===== src/rtl/vc_fifo.sv =====
// Multi-channel synchronous FIFO: VCS independent virtual-channel queues sharing one
// write port and one read port, with per-VC flags, occupancy and sticky overflow.
module vc_fifo #(
  parameter int unsigned WIDTH     = 8,
  parameter int unsigned DEPTH     = 4,
  parameter int unsigned VCS       = 2,
  parameter int unsigned AF_MARGIN = 1,
  parameter int unsigned OUT_REG   = 0,
  localparam int unsigned AW = $clog2(DEPTH),
  localparam int unsigned CW = AW + 1,
  localparam int unsigned VW = (VCS > 1) ? $clog2(VCS) : 1
) (
  input  logic                clk,
  input  logic                reset,
  input  logic [WIDTH-1:0]    din,
  input  logic                wr_en,
  input  logic [VW-1:0]       wr_vc,
  input  logic                rd_en,
  input  logic [VW-1:0]       rd_vc,
  output logic [WIDTH-1:0]    dout,
  output logic                dout_valid,
  output logic [VCS-1:0]      empty,
  output logic [VCS-1:0]      full,
  output logic [VCS-1:0]      nearly_empty,
  output logic [VCS-1:0]      almost_full,
  output logic [VCS*CW-1:0]   count,
  output logic [VCS-1:0]      overflow
);

  localparam int unsigned MW = $clog2(VCS * DEPTH);
  localparam logic [CW-1:0] AfLevel = CW'(DEPTH - AF_MARGIN);

  logic [CW-1:0]    wr_ptr_q [VCS];
  logic [CW-1:0]    rd_ptr_q [VCS];
  logic [WIDTH-1:0] mem_q    [VCS*DEPTH];
  logic [VCS-1:0]   overflow_q;

  logic [VCS-1:0]   rd_sel;
  logic [VCS-1:0]   wr_acc;
  logic [VCS-1:0]   rd_acc;
  logic [VCS-1:0]   ovf_set;
  logic [WIDTH-1:0] head;

  // An out-of-range VC index matches no channel, so it is never accepted and never flags overflow.
  always_comb begin
    empty        = '0;
    full         = '0;
    nearly_empty = '0;
    almost_full  = '0;
    count        = '0;
    rd_sel       = '0;
    wr_acc       = '0;
    rd_acc       = '0;
    ovf_set      = '0;
    head         = '0;
    for (int v = 0; v < VCS; v++) begin
      count[v*CW +: CW] = wr_ptr_q[v] - rd_ptr_q[v];
      empty[v]          = (wr_ptr_q[v] == rd_ptr_q[v]);
      full[v]           = (wr_ptr_q[v][AW-1:0] == rd_ptr_q[v][AW-1:0]) &&
                          (wr_ptr_q[v][AW] != rd_ptr_q[v][AW]);
      nearly_empty[v]   = ((wr_ptr_q[v] - rd_ptr_q[v]) == CW'(1));
      almost_full[v]    = ((wr_ptr_q[v] - rd_ptr_q[v]) >= AfLevel);
      rd_sel[v]         = (rd_vc == VW'(v));
      wr_acc[v]         = wr_en && (wr_vc == VW'(v)) && !full[v];
      ovf_set[v]        = wr_en && (wr_vc == VW'(v)) && full[v];
      rd_acc[v]         = rd_en && rd_sel[v] && !empty[v];
      if (rd_sel[v]) begin
        head = mem_q[MW'(v * DEPTH) + MW'(rd_ptr_q[v][AW-1:0])];
      end
    end
  end

  always_ff @(posedge clk or posedge reset) begin
    if (reset) begin
      for (int v = 0; v < VCS; v++) begin
        wr_ptr_q[v] <= '0;
        rd_ptr_q[v] <= '0;
      end
      overflow_q <= '0;
    end else begin
      for (int v = 0; v < VCS; v++) begin
        if (wr_acc[v]) wr_ptr_q[v] <= wr_ptr_q[v] + CW'(1);
        if (rd_acc[v]) rd_ptr_q[v] <= rd_ptr_q[v] + CW'(1);
      end
      overflow_q <= overflow_q | ovf_set;
    end
  end

  // Storage is deliberately left out of reset; the pointers alone define validity.
  always_ff @(posedge clk) begin
    for (int v = 0; v < VCS; v++) begin
      if (wr_acc[v]) begin
        mem_q[MW'(v * DEPTH) + MW'(wr_ptr_q[v][AW-1:0])] <= din;
      end
    end
  end

  assign overflow = overflow_q;

  if (OUT_REG != 0) begin : g_reg
    logic [WIDTH-1:0] dout_q;
    logic             dout_valid_q;

    always_ff @(posedge clk or posedge reset) begin
      if (reset) begin
        dout_q       <= '0;
        dout_valid_q <= 1'b0;
      end else begin
        dout_valid_q <= |rd_acc;
        if (|rd_acc) dout_q <= head;
      end
    end

    assign dout       = dout_q;
    assign dout_valid = dout_valid_q;
  end else begin : g_fwft
    assign dout       = head;
    assign dout_valid = |(rd_sel & ~empty);
  end

endmodule


===== config.mk =====
export PLATFORM = asap7
export DESIGN_NAME = vc_fifo
export DESIGN_NICKNAME = d
export VERILOG_FILES = /design/src/rtl/vc_fifo.sv
export SDC_FILE = /design/constraint.sdc
export NUM_CORES = 1
export LEC_CHECK = 0
export ABC_AREA = 1
export BUFFER_PORTS_ARGS = -buffer_cell BUFx2_ASAP7_75t_R
export CORE_MARGIN = 1
export CORE_UTILIZATION = 55
export CORNER = BC
export DETAILED_ROUTE_END_ITERATION = 8
export PLACE_DENSITY_LB_ADDON = 0.08
export SLEW_MARGIN = 20
export SYNTH_ARGS = -nofsm -noshare
export SYNTH_HDL_FRONTEND = slang
export SYNTH_SLANG_ARGS = --single-unit
export TNS_END_PERCENT = 100

===== constraint.sdc =====
# times in ps, capacitances in fF
create_clock -name clk -period 255 [get_ports clk]
set_input_delay 12.75 -clock clk [delete_from_list [all_inputs] [get_ports clk]]
set_output_delay 12.75 -clock clk [all_outputs]
set_load 0.5 [all_outputs]

; ---- Word level (Yosys, flattened, before mapping)
; Memories as Yosys holds them, arrays and structs flattened.
; Cells that the tools add are included.
[word_totals]
register_bits = 14
latch_bits = 0
ram_bits = 64
rom_bits = 0
inputBits = 14
word_cells = 55
mem_count = 1
[mem_list]
columns = name, words, width, rd, rd_ports_with_merged_regs, wr, line_no
row1 = mem_q, 8, 8, 2, 0, 1, 35  ; logic [WIDTH-1:0] mem_q [VCS*DEPTH];
[classes]
add_sub_neg = 8
multipliers = 0
n_div = 0
n_lt_le_gt_ge = 2
eq_ne = 8
n_shift = 0
mux = 8
n_bitwise = 5
n_reduce_logical = 18
[op_table]
columns = cell, n
row1 = $mux W8, 2
row2 = $add A3 B1 Y3 const B, 4
row3 = $logic_and A1 B1 Y1, 12
row4 = $reduce_or A8 Y1, 1
row5 = $add A3 B2 Y3 const A, 2
row6 = $eq A3 B1 Y1 const B, 2
row7 = $eq A3 B3 Y1, 2
row8 = $ge A3 B2 Y1 const B, 2
row9 = $sub A3 B3 Y3, 2
row10 = $mux W1, 5
row11 = $eq A2 B2 Y1, 2
row12 = $logic_not A1 Y1, 4
row13 = $mux W3, 1
row14 = $and A2 B2 Y2, 1
row15 = $ne A1 B1 Y1, 2
row16 = $not A1 Y1, 2
row17 = $not A2 Y2, 1
row18 = $or A2 B2 Y2, 1
row19 = $reduce_or A2 Y1, 1

; ---- Depth between registers and ports, before layout
; Gate-level depths: netlist (run 1).
[depth]
ltp_word = 8
mapped_depth = 9
depth_no_buf = 8

; ---- Least setup slack after synthesis (run 1)
; No wires, ideal clock.
[synth_timing]
path_kind = register to register
from = reg wr_ptr_q[1] (netlist bit)
to = mem mem_q[4][6]
t_arrival_ps = 209.4
required_time_ps = 241.1
setup_slack_ps = 31.7
stages_incl_launch_ff = 9
path_buffers = 1
period_less_slack_ps = 223.3
cell_sequence = DFFASRHQNx1 > XNOR2x2 > NAND2x2 > OAI21x1 > NOR2x2 > NAND2x2 > BUFx12f > NAND2x2 > OAI21x1
[synth_via]
elab_chain_len = 8
elab_cells_between_ends = 10
[synth_rtl]
columns = item, line_no
row1 = "start, declared", 33  ; logic [CW-1:0] wr_ptr_q [VCS];
row2 = "start signal, assigned by index", 82  ; if (wr_acc[v]) wr_ptr_q[v] <= wr_ptr_q[v] + CW'(1);
row3 = $eq A2 B2 Y1, 59  ; full[v] = (wr_ptr_q[v][AW-1:0] == rd_ptr_q[v][AW-1:0]) &&
row4 = $logic_and A1 B1 Y1, 59
row5 = $logic_not A1 Y1, 64  ; wr_acc[v] = wr_en && (wr_vc == VW'(v)) && !full[v];
row6 = $logic_and A1 B1 Y1, 64
row7 = $mux W1, 92  ; if (wr_acc[v]) begin
row8 = $mux W1 (not written as such), 93  ; mem_q[MW'(v * DEPTH) + MW'(wr_ptr_q[v][AW-1:0])] <= din;
row9 = $reduce_or A8 Y1 (no line), -
row10 = $mux W3 (no line) / $mux W1 (equally long branches), -
row11 = "end, declared", 35
; Several ways; a longest one is shown, not always the timed one.

; ---- Worst setup path after layout (run 1)
[layout_timing]
from = reg wr_ptr_q[3] (netlist bit)
to = out nearly_empty[0]
[layout_via]
elab_chain_len = 2
[layout_rtl]
columns = item, line_no
row1 = $sub A3 B3 Y3, 61  ; nearly_empty[v] = ((wr_ptr_q[v] - rd_ptr_q[v]) == CW'(1));
row2 = $eq A3 B1 Y1, 61
row3 = "end, declared", 24  ; output logic [VCS-1:0] nearly_empty,
; Every way passes these cells.

==> out/qor.csv, run 1 <==
metric;value;unit
synth_compound_area_frac;0.251;
synthTopCellsByArea;DFFHQNx1 (30%), NAND2x1 (15%), AO21x1 (11%), OAI21x1 (11%), DFFASRHQNx1 (8.5%);
utilization;0.634;
p_comb_frac;0.576;
worstPathMaxFanout;6;
period_needed;245;ps
routedWlPerCell;1.69;µm
run_status;completed;
start_util;0.559;
crit_path_start;wr_ptr_q[3];
synth_top_area_share;0.298;
io_buffer_count;38;
grt_pass1_vias;4025;
post-place-ws;23.7;ps
cts_buffer_depth;2;
cp_slowest_cell;DFFASRHQNx1;
path_class;reg2out;
cts.sinks;78;
internal_power;1.92;mW
hold_path_class;in2reg;
r2r-start;rd_ptr_q[2];
final_cell_mix;NAND2x1 (109), AO21x1 (79), INVx1 (68), DFFHQNx1 (64), BUFx2 (62);
seqPwrFrac;0.322;
synth-seq-area-share;0.383;
worst_pin_slew;89.3;ps
slew_violations;0;
cap_violations;0;
peakVddDrop;0.0196;V
synth_area_per_cell;0.126;µm²
clkTransAtPathRegs;17;ps
holdCritStartpoint;din[0];
stdcell_area;71.0;µm²
num_antenna_cells;0;
synth_cell_type_count;25;
worst_slack;10.2;ps
dp_hpwl;831;µm
cts_max_level;3;
critPathMaxStageDelay;65;ps
synth_comb_area_leader;compound AO/OA/AOI/OAI gates;
syn_area;62.7;µm²
p_sw;1.22;mW
io_pins;39;
cts_buffers;9;
final_cells;659;
cts_tree;built;
crit_required;242;ps
power_density;44200;mW/mm²
max_slew_margin;0.721;
drt-total-wl;1110;µm
area_growth;13.4;%
overflow;0;
fin_crit_sh;0.960;
leakage;39.7;nW
critPathArrivalTime;232;ps
yosysTopAreaCell;DFFHQNx1;
dpl_cell_area;67.2;µm²
p_total;3.14;mW
cp-end-kind;primary output;
dr_wl_m3;589;µm
grt_max_degree;34;
drive_gt1_frac;0.239;
vias_per_cell;6.27;
worstPathCellList;INVx1 > NOR2x1 > FAx1 > BUFx3 > INVx2 > AND3x1 > BUFx2;
clk_latency;47;ps
fp-row-count;39;
die_h;12.7;µm
drtAntennaViolNets;0;
grt_pass1_wl;1860;µm
fmax;4080;MHz
yosys.area_share.adder;0.00651;
final_common_cell;NAND2x1;
sw_frac_of_total;0.389;
fp.dieArea;161;µm²
power_frac_clock;0.102;
m4_length;63;µm
crit_path_start_kind;flip-flop;
hold_viol_final;0;
dpl.cell_count;618;
core_area;112;µm²
gp_congestion;0.517;
skew;2.96;ps
hold_slack;6.04;ps
yosys_warnings;1;
ys_ff_latch;78;
drc;0;
synthSimpleGateAreaFrac;0.217;
vias;4129;
cts-root-buf;BUFx4;
fillers;610;
final.setup.tns;0;ps
initialDrtViolationCount;94;
synthXorXnorAreaFrac;0.0593;
num-nets-final;593;
multi_input_area;33.5;µm²
drt-m2-wl;437;µm
first_pass_iters;3;
grt.total_usage;0.0894;
die_w;12.7;µm
syn_inst;498;
setup_viol;0;
seqCellArea;24.0;µm²
metal layers:
layer,vias to the layer above,share of wire,track usage
M7,-,0,0
M6,0,0,0
M5,0,0.021,0.0269
M4,20,0.057,0.0177
M3,146,0.53,0.193
M2,2260,0.39,0.196
M1,1703,-,-
kinds of logic after synthesis:
family | count (synthesis)
buffers and inverters | 92
AO/OA/AOI/OAI | 155
other | 1
XOR/XNOR | 23
adder cells (fa/ha/maj) | 2
flip-flops | 78
AND/OR/NAND/NOR | 147
repair_timing:
action	CTS	global route
endpoints found under the hold margin	75	0
hold buffers	22	0
setup buffers	2	2
pin swaps	2	1
gates resized for setup	5	4
endpoints found under the setup margin	13	4
cloned	0	0
power by group through the flow:
stage / clock network, mW / logic (mW) / registers, mW
final: 0.321 / 1.81 / 1.01
after global routing: 0.337 / 1.90 / 1.03
after CTS: 0.324 / 1.80 / 1.01
after detailed placement: 0 / 1.76 / 1.04
after global placement: 0 / 1.74 / 1.03
after floorplan: 0 / 1.49 / 1.01
critical path: cells and delay by family (launching register included):
| family | cells | cell delay (ps) |
|---|---|---|
| adders and majority gates | 1 | 34 |
| DFF | 1 | 65 |
| buffers and inverters | 4 | 57 |
| and+or+nand+nor | 2 | 29 |
flip-flops by register name, indices dropped and copies added (netlist names):
signal / count
mem_q: 64
overflow: 2
rd_ptr_q: 6
wr_ptr_q: 6
path summary, 6_finish.rpt:
check / slack (ps) / end / cells after the start
setup reg to reg: 19 / mem_q[6][2] / 7
hold / removal: 6 / mem_q[4][0] / 4
min in group asynchronous: 6 / rd_ptr_q[1] / 4
max in group asynchronous: 230 / overflow[0] / 4
setup / recovery: 10 / nearly_empty[0] / 7
hold reg to reg: 43 / mem_q[7][4] / 2
cell usage after synthesis:
cell,n
AND2x2,2
DFFASRHQNx1,14
BUFx12f,2
AO21x1,79
OA211x2,6
BUFx2,13
NOR2x1,22
NAND3x1,1
INVx1,72
DFFHQNx1,64
AND3x1,2
XOR2x2,15
BUFx4f,2
NOR2x2,3
OA21x2,4
NAND2x1,109
FAx1,2
XNOR2x1,2
NAND2x2,8
AOI21x1,7
XNOR2x2,6
TIEHIx1,1
OAI21x1,59
BUFx3,1
BUFx6f,2
area by class of cell:
cell class | instances | share of cell area
inverters | 72 | 0.0451
well taps | 78 | 0.0320
multi-input cells | 327 | 0.471
tie cells | 14 | 0.00862
clock buffers | 15 | 0.0248
repair buffers | 75 | 0.0809
flip-flops and latches | 78 | 0.337
Power figures use the tool's default switching activity.
==> inputs of run 2 (changes only) <==
ABC_AREA = unset   (was 1)
==> run 2 against run 1 <==
Global-route usage increased by 0.27 points. Clock power decreased by 8.7%. Count of clock-buffer cells in the layout decreased by 1. Flip-flop and latch count unchanged. Die area decreased by 6.1%. Fmax about the same. Critical path depth decreased by 1. First-iteration DRC count decreased by 13%. Sequential share of layout area increased by 2.3 points.
==> out/qor.csv, run 2 <==
metric;value;unit;change
synth_top_area_share;0.321;;was 0.298
grt_pass1_vias;3685;;was 4,025
critPathArrivalTime;232;ps;about the same
max_slew_margin;0.728;;was 0.721
synthTopCellsByArea;DFFHQNx1 (32%), DFFASRHQNx1 (9.1%), NAND2x1 (8.9%), OA21x2 (8.6%), AO21x1 (4.8%);;was DFFHQNx1 (30%), NAND2x1 (15%), AO21x1 (11%), OAI21x1 (11%), DFFASRHQNx1 (8.5%)
first_pass_iters;4;;was 3
clkTransAtPathRegs;27;ps;was 17 ps
cts_tree;built;;unchanged
power_frac_clock;0.098;;was 0.102
syn_area;58.1;µm²;was 62.7 µm²
cp_top_family;flip-flops;;unchanged
grt.total_usage;0.0921;;was 0.0894
power_density;44800;mW/mm²;was 44,200 mW/mm²
sw_frac_of_total;0.349;;was 0.389
hold_viol_final;0;;unchanged
yosysTopAreaCell;DFFHQNx1;;unchanged
core_area;102;µm²;was 112 µm²
drive_gt1_frac;0.414;;was 0.239
p_comb_frac;0.556;;was 0.576
area_growth;14.3;%;was 13.4%
overflow;0;;unchanged
internal_power;1.94;mW;was 1.92 mW
path_class;reg2out;;unchanged
drtAntennaViolNets;0;;unchanged
drt-m2-wl;458;µm;was 437 µm
dpl_cell_area;62.1;µm²;was 67.2 µm²
fmax;4080;MHz;about the same
worst_pin_slew;86.9;ps;was 89.3 ps
start_util;0.570;;was 0.559
grt_pass1_wl;1790;µm;was 1860 µm
critPathMaxStageDelay;55;ps;was 65 ps
rsz0062_at_grt;false;;
syn_inst;447;;was 498
fp-row-count;37;;was 39
final_cell_mix;BUFx2 (77), DFFHQNx1 (64), NAND2x1 (59), INVx1 (55), OA21x2 (49);;was NAND2x1 (109), AO21x1 (79), INVx1 (68), DFFHQNx1 (64), BUFx2 (62)
leakage;39.6;nW;was 39.7 nW
cts_max_level;3;;unchanged
synth-seq-area-share;0.412;;was 0.383
ys.flop_type;DFFHQNx1;;unchanged
cp-end-kind;primary output;;unchanged
fin_crit_sh;0.961;;was 0.960
synth_area_per_cell;0.130;µm²;was 0.126 µm²
cap_violations;0;;unchanged
yosys_warnings;1;;unchanged
crit_path_start_kind;flip-flop;;unchanged
cts.sinks;78;;unchanged
async_flop_share;0.179;;unchanged
initialDrtViolationCount;82;;was 94
fp.dieArea;151;µm²;was 161 µm²
synth_cell_type_count;33;;was 25
seqPwrFrac;0.345;;was 0.322
cts_buffer_depth;2;;unchanged
vias_per_cell;6.47;;was 6.27
gp_congestion;0.527;;was 0.517
slew_violations;0;;unchanged
post_synth_most_frequent_cells;DFFHQNx1 (64), NAND2x1 (59), INVx1 (57);;was NAND2x1 (109), AO21x1 (79), INVx1 (72)
dp_hpwl;732;µm;was 831 µm
run_status;completed;;unchanged
largest_reg_flops;64;;unchanged
synth.most_common_cell;DFFHQNx1;;was NAND2x1
fillers;588;;was 610
setup_viol;0;;unchanged
num_antenna_cells;0;;unchanged
num-nets-final;545;;was 593
grt_max_degree;34;;unchanged
final_common_cell;BUFx2;;was NAND2x1
worstPathMaxFanout;33;;was 6
skew;5.12;ps;was 2.96 ps
drc;0;;unchanged
cts-root-buf;BUFx2;;was BUFx4
vias;3933;;was 4,129
clk_latency;48;ps;was 47 ps
p_sw;1.04;mW;was 1.22 mW
period_needed;245;ps;about the same
drt-total-wl;1090;µm;was 1110 µm
io_pins;39;;unchanged
die_w;12.3;µm;was 12.7 µm
routedWlPerCell;1.79;µm;was 1.69 µm
m4_length;77;µm;was 63 µm
ys_ff_latch;78;;unchanged
peakVddDrop;0.0194;V;was 0.0196 V
die_h;12.3;µm;was 12.7 µm
worstPathCellList;BUFx4f > NAND2x1 > OA211x2 > OR3x1 > OA21x2 > BUFx2;;was INVx1 > NOR2x1 > FAx1 > BUFx3 > INVx2 > AND3x1 > BUFx2
dr_wl_m3;530;µm;was 589 µm
cts_buffers;9;;unchanged
io_buffer_count;38;;unchanged
crit_required;242;ps;about the same
cp.buffers_inverters;2;;was 4
stdcell_area;66.4;µm²;was 71.0 µm²
cp_slowest_cell;DFFASRHQNx1;;unchanged
hold_path_class;in2reg;;unchanged
final.setup.tns;0;ps;unchanged
## run 2: layout make-up
type / instances / area (µm²) / area share
clock buffers: 14 / 1.44 / 0.0217
tie cells: 14 / 0.612 / 0.00922
well taps: 74 / 2.16 / 0.0325
inverters: 59 / 2.71 / 0.0408
flip-flops and latches: 78 / 24.0 / 0.361
repair buffers: 87 / 6.74 / 0.101
clock inverters: 2 / 0.160 / 0.00241
multi-input cells: 280 / 28.6 / 0.431
## run 2: final timing paths
kind	startpoint	endpoint	slack (ps)	cells past startpoint
worst max-delay path	rd_ptr_q[0]	dout[4]	10	6
worst min-delay path	din[1]	mem_q[0][1]	3	4
worst max register to register	rd_ptr_q[3]	mem_q[3][7]	23	9
worst min register to register	overflow[0]	overflow[0]	40	1
max in group asynchronous	reset	rd_ptr_q[1]	232	4
min in group asynchronous	reset	wr_ptr_q[4]	3	4
## run 2: logic make-up after synthesis
logic type	Yosys count	synth area share
fa+ha+maj	2	0.00702
other cells	1	0.000752
xor+xnor	21	0.0582
flops	78	0.412
compound gates	122	0.217
buf+inv	88	0.0941
simple gates	135	0.211
## run 2: worst min-delay path, cell delays in order
cell and delay [ps]:
BUFx2 10, BUFx2 15, AND3x1 12, AO21x1 12
## run 2: power by group through the flow
stage	combinational (mW)	sequential (mW)	clock [mW]
floorplan	1.37	1.02	0
global placement	1.58	1.05	0
detailed placement	1.59	1.05	0
CTS	1.65	1.03	0.295
global route	1.74	1.04	0.308
finish	1.66	1.03	0.293
## run 2: routing by layer
metal / vias up / share of wire / track usage
M7: - / 0 / 0
M6: 0 / 0 / 0
M5: 0 / 0.019 / 0.0264
M4: 19 / 0.071 / 0.0183
M3: 165 / 0.49 / 0.185
M2: 2146 / 0.42 / 0.220
M1: 1603 / - / -
## run 2: stage by stage
step | hold WS [ps] | std cells | setup slack, ps | total power, mW | util
after floorplan | 16.3 | 460 | 27.8 | 2.40 | -
after global placement | 34.2 | 558 | 33.2 | 2.63 | 0.609
after detailed placement | 35.1 | 558 | 31.5 | 2.65 | 0.609
after CTS | 0.784 | 605 | 2.81 | 2.97 | 0.648
after global routing | 0.668 | 608 | 1.43 | 3.09 | 0.652
final | 3.02 | 608 | 10.0 | 2.98 | 0.652
## run 2: timing repair
item,4_1_cts,5_1_grt
setup buffers,4,2
endpoints found under the hold margin,76,1
setup endpoints to repair,11,6
hold buffers,27,1
resized for setup,2,5
pin swaps,2,1
==> inputs of run 3 (changes only) <==
CORE_UTILIZATION = 35   (was 55)
==> run 3 against run 2 <==
Sequential share of layout area fell by 0.46 points. Largest power group unchanged. Largest cell class unchanged. Count of clock-buffer cells in the layout fell by 2. Fmax fell by 0.53%. Highest routed layer unchanged. Non-clock buffer count rose by 1. Clock power rose by 13%.
==> out/qor.csv, run 3 (synthesis gave the netlist of run 2 again) <==
metric;value;unit;change
crit_path_start_kind;flip-flop;;unchanged
dp_hpwl;799;µm;was 732 µm
slew_violations;0;;unchanged
post-place-ws;33.2;ps;was 31.5 ps
cp_common_cell;INVx1;;
cts_tree;built;;unchanged
drt-total-wl;1230;µm;was 1090 µm
max_slew_margin;0.711;;was 0.728
grt_pass1_wl;1890;µm;was 1790 µm
hold_path_class;in2reg;;unchanged
cp_top_family;buffers and inverters;;was flip-flops
r2r_end;mem_q[1][3];;was mem_q[3][7]
area_growth;15.8;%;was 14.3%
cts-root-buf;BUFx4;;was BUFx2
run_status;completed;;unchanged
dpl_cell_area;63.0;µm²;was 62.1 µm²
die_h;14.9;µm;was 12.3 µm
worst_pin_slew;92.4;ps;was 86.9 ps
reg2regPathDepth;6;;was 9
fp-row-count;47;;was 37
drt-m2-wl;565;µm;was 458 µm
io_buffer_count;38;;unchanged
cap_violations;0;;unchanged
power_density;44900;mW/mm²;was 44,800 mW/mm²
fmax;4060;MHz;was 4080 MHz
peakVddDrop;0.00686;V;was 0.0194 V
overflow;0;;unchanged
cts_max_level;3;;unchanged
crit_path_start;rd_ptr_q[3];;was rd_ptr_q[0]
cts_buffers;9;;unchanged
path_class;reg2out;;unchanged
cts.sinks;78;;unchanged
initialDrtViolationCount;87;;was 82
vias;3981;;was 3,933
p_total;3.03;mW;was 2.98 mW
fp.dieArea;222;µm²;was 151 µm²
period_needed;246;ps;was 245 ps
worstPathMaxFanout;10;;was 33
cts_buffer_depth;2;;unchanged
first_pass_iters;3;;was 4
stdcell_area;67.3;µm²;was 66.4 µm²
drtAntennaViolNets;0;;unchanged
gp_congestion;0.564;;was 0.527
final_cells;629;;was 608
die_w;14.9;µm;was 12.3 µm
dpl.cell_count;581;;was 558
final.setup.tns;0;ps;unchanged
skew;3.57;ps;was 5.12 ps
clkTransAtPathRegs;19;ps;was 27 ps
grt_max_degree;34;;unchanged
drive_gt1_frac;0.413;;was 0.414
grt_pass1_vias;3614;;was 3,685
start_util;0.356;;was 0.570
drc;0;;unchanged
vias_per_cell;6.33;;was 6.47
critPathArrivalTime;234;ps;was 232 ps
dr_wl_m3;574;µm;was 530 µm
cp.depth;8;;was 6
r2r-start;wr_ptr_q[2];;was rd_ptr_q[3]
core_area;163;µm²;was 102 µm²
holdCritStartpoint;din[0];;was din[1]
worst_slack;8.75;ps;was 10.0 ps
final_common_cell;BUFx2;;unchanged
largest_reg_flops;64;;unchanged
routedWlPerCell;1.96;µm;was 1.79 µm
cp.buffers_inverters;4;;was 2
final_cell_mix;BUFx2 (66), DFFHQNx1 (64), NAND2x1 (59), INVx1 (56), OA21x2 (49);;was BUFx2 (77), DFFHQNx1 (64), NAND2x1 (59), INVx1 (55), OA21x2 (49)
hold_slack;0.950;ps;was 3.02 ps
hold_viol_final;0;;unchanged
crit_required;242;ps;about the same
worstPathCellList;BUFx4f > INVx1 > AND2x2 > FAx1 > XNOR2x2 > OR3x1 > INVx1 > BUFx2;;was BUFx4f > NAND2x1 > OA211x2 > OR3x1 > OA21x2 > BUFx2
fin_crit_sh;0.966;;was 0.961
io_pins;39;;unchanged
setup_viol;0;;unchanged
leakage;39.9;nW;was 39.6 nW
num-nets-final;546;;was 545
cp-endpoint;nearly_empty[0];;was dout[4]
cp-end-kind;primary output;;unchanged
rsz0062_at_grt;true;;was false
utilization;0.413;;was 0.652
num_antenna_cells;0;;unchanged
clk_latency;49;ps;was 48 ps
m4_length;69;µm;was 77 µm
cp_slowest_cell;DFFASRHQNx1;;unchanged
critPathMaxStageDelay;48;ps;was 55 ps
r2r_slack;41;ps;was 23 ps
grt.total_usage;0.0684;;was 0.0921
==> run 3: power breakdown <==
group / switching, mW / total, mW / internal [mW] / leakage, nW
registers: 0.160 / 1.02 / 0.857 / 11.2
logic: 0.725 / 1.68 / 0.953 / 27.3
clock network: 0.175 / 0.330 / 0.155 / 1.46
==> run 3: final cells by class <==
class	count	area [µm²]
Fill cell	856	95.8
Multi-Input combinational cell	280	28.6
Tap cell	94	2.74
Sequential cell	78	24.0
Clock inverter	4	0.321
Inverter	59	2.68
Timing Repair Buffer	88	6.82
Tie cell	14	0.612
Clock buffer	12	1.50
==> run 3: tightest hold or removal path, delay by kind of cell <==
family	cells	cell delay [ps]
buffers and inverters	2	25
and+or+nand+nor	1	11
AOI/OAI and AO/OA	1	14
==> run 3: worst min path at each step <==
stage / cells after the start / endpoint / slack (ps)
3_3_place_gp: 3 / overflow[1] / 35
2_1_floorplan: 1 / mem_q[4][0] / 16
3_5_place_dp: 3 / overflow[1] / 35
6_report: 4 / mem_q[0][0] / 0.9
5_1_grt: 4 / mem_q[0][0] / 0.09
4_1_cts: 4 / mem_q[1][0] / 0.1
==> run 3: routing by layer <==
| metal | vias up | part of all wire | GRT usage |
|---|---|---|---|
| M1 | 1605 | - | - |
| M2 | 2222 | 0.46 | 0.166 |
| M3 | 134 | 0.47 | 0.130 |
| M4 | 20 | 0.056 | 0.0204 |
| M5 | 0 | 0.016 | 0.0171 |
| M6 | 0 | 0 | 0 |
| M7 | - | 0 | 0 |
==> run 3: timing repair <==
| item | CTS | global route |
|---|---|---|
| gates resized for setup | 1 | 4 |
| setup buffers | 1 | 3 |
| hold buffers | 28 | 0 |
| endpoints found under the hold margin | 74 | 0 |
| pin swaps | 1 | 1 |
| gates cloned | 0 | 0 |
| endpoints found under the setup margin | 10 | 8 |
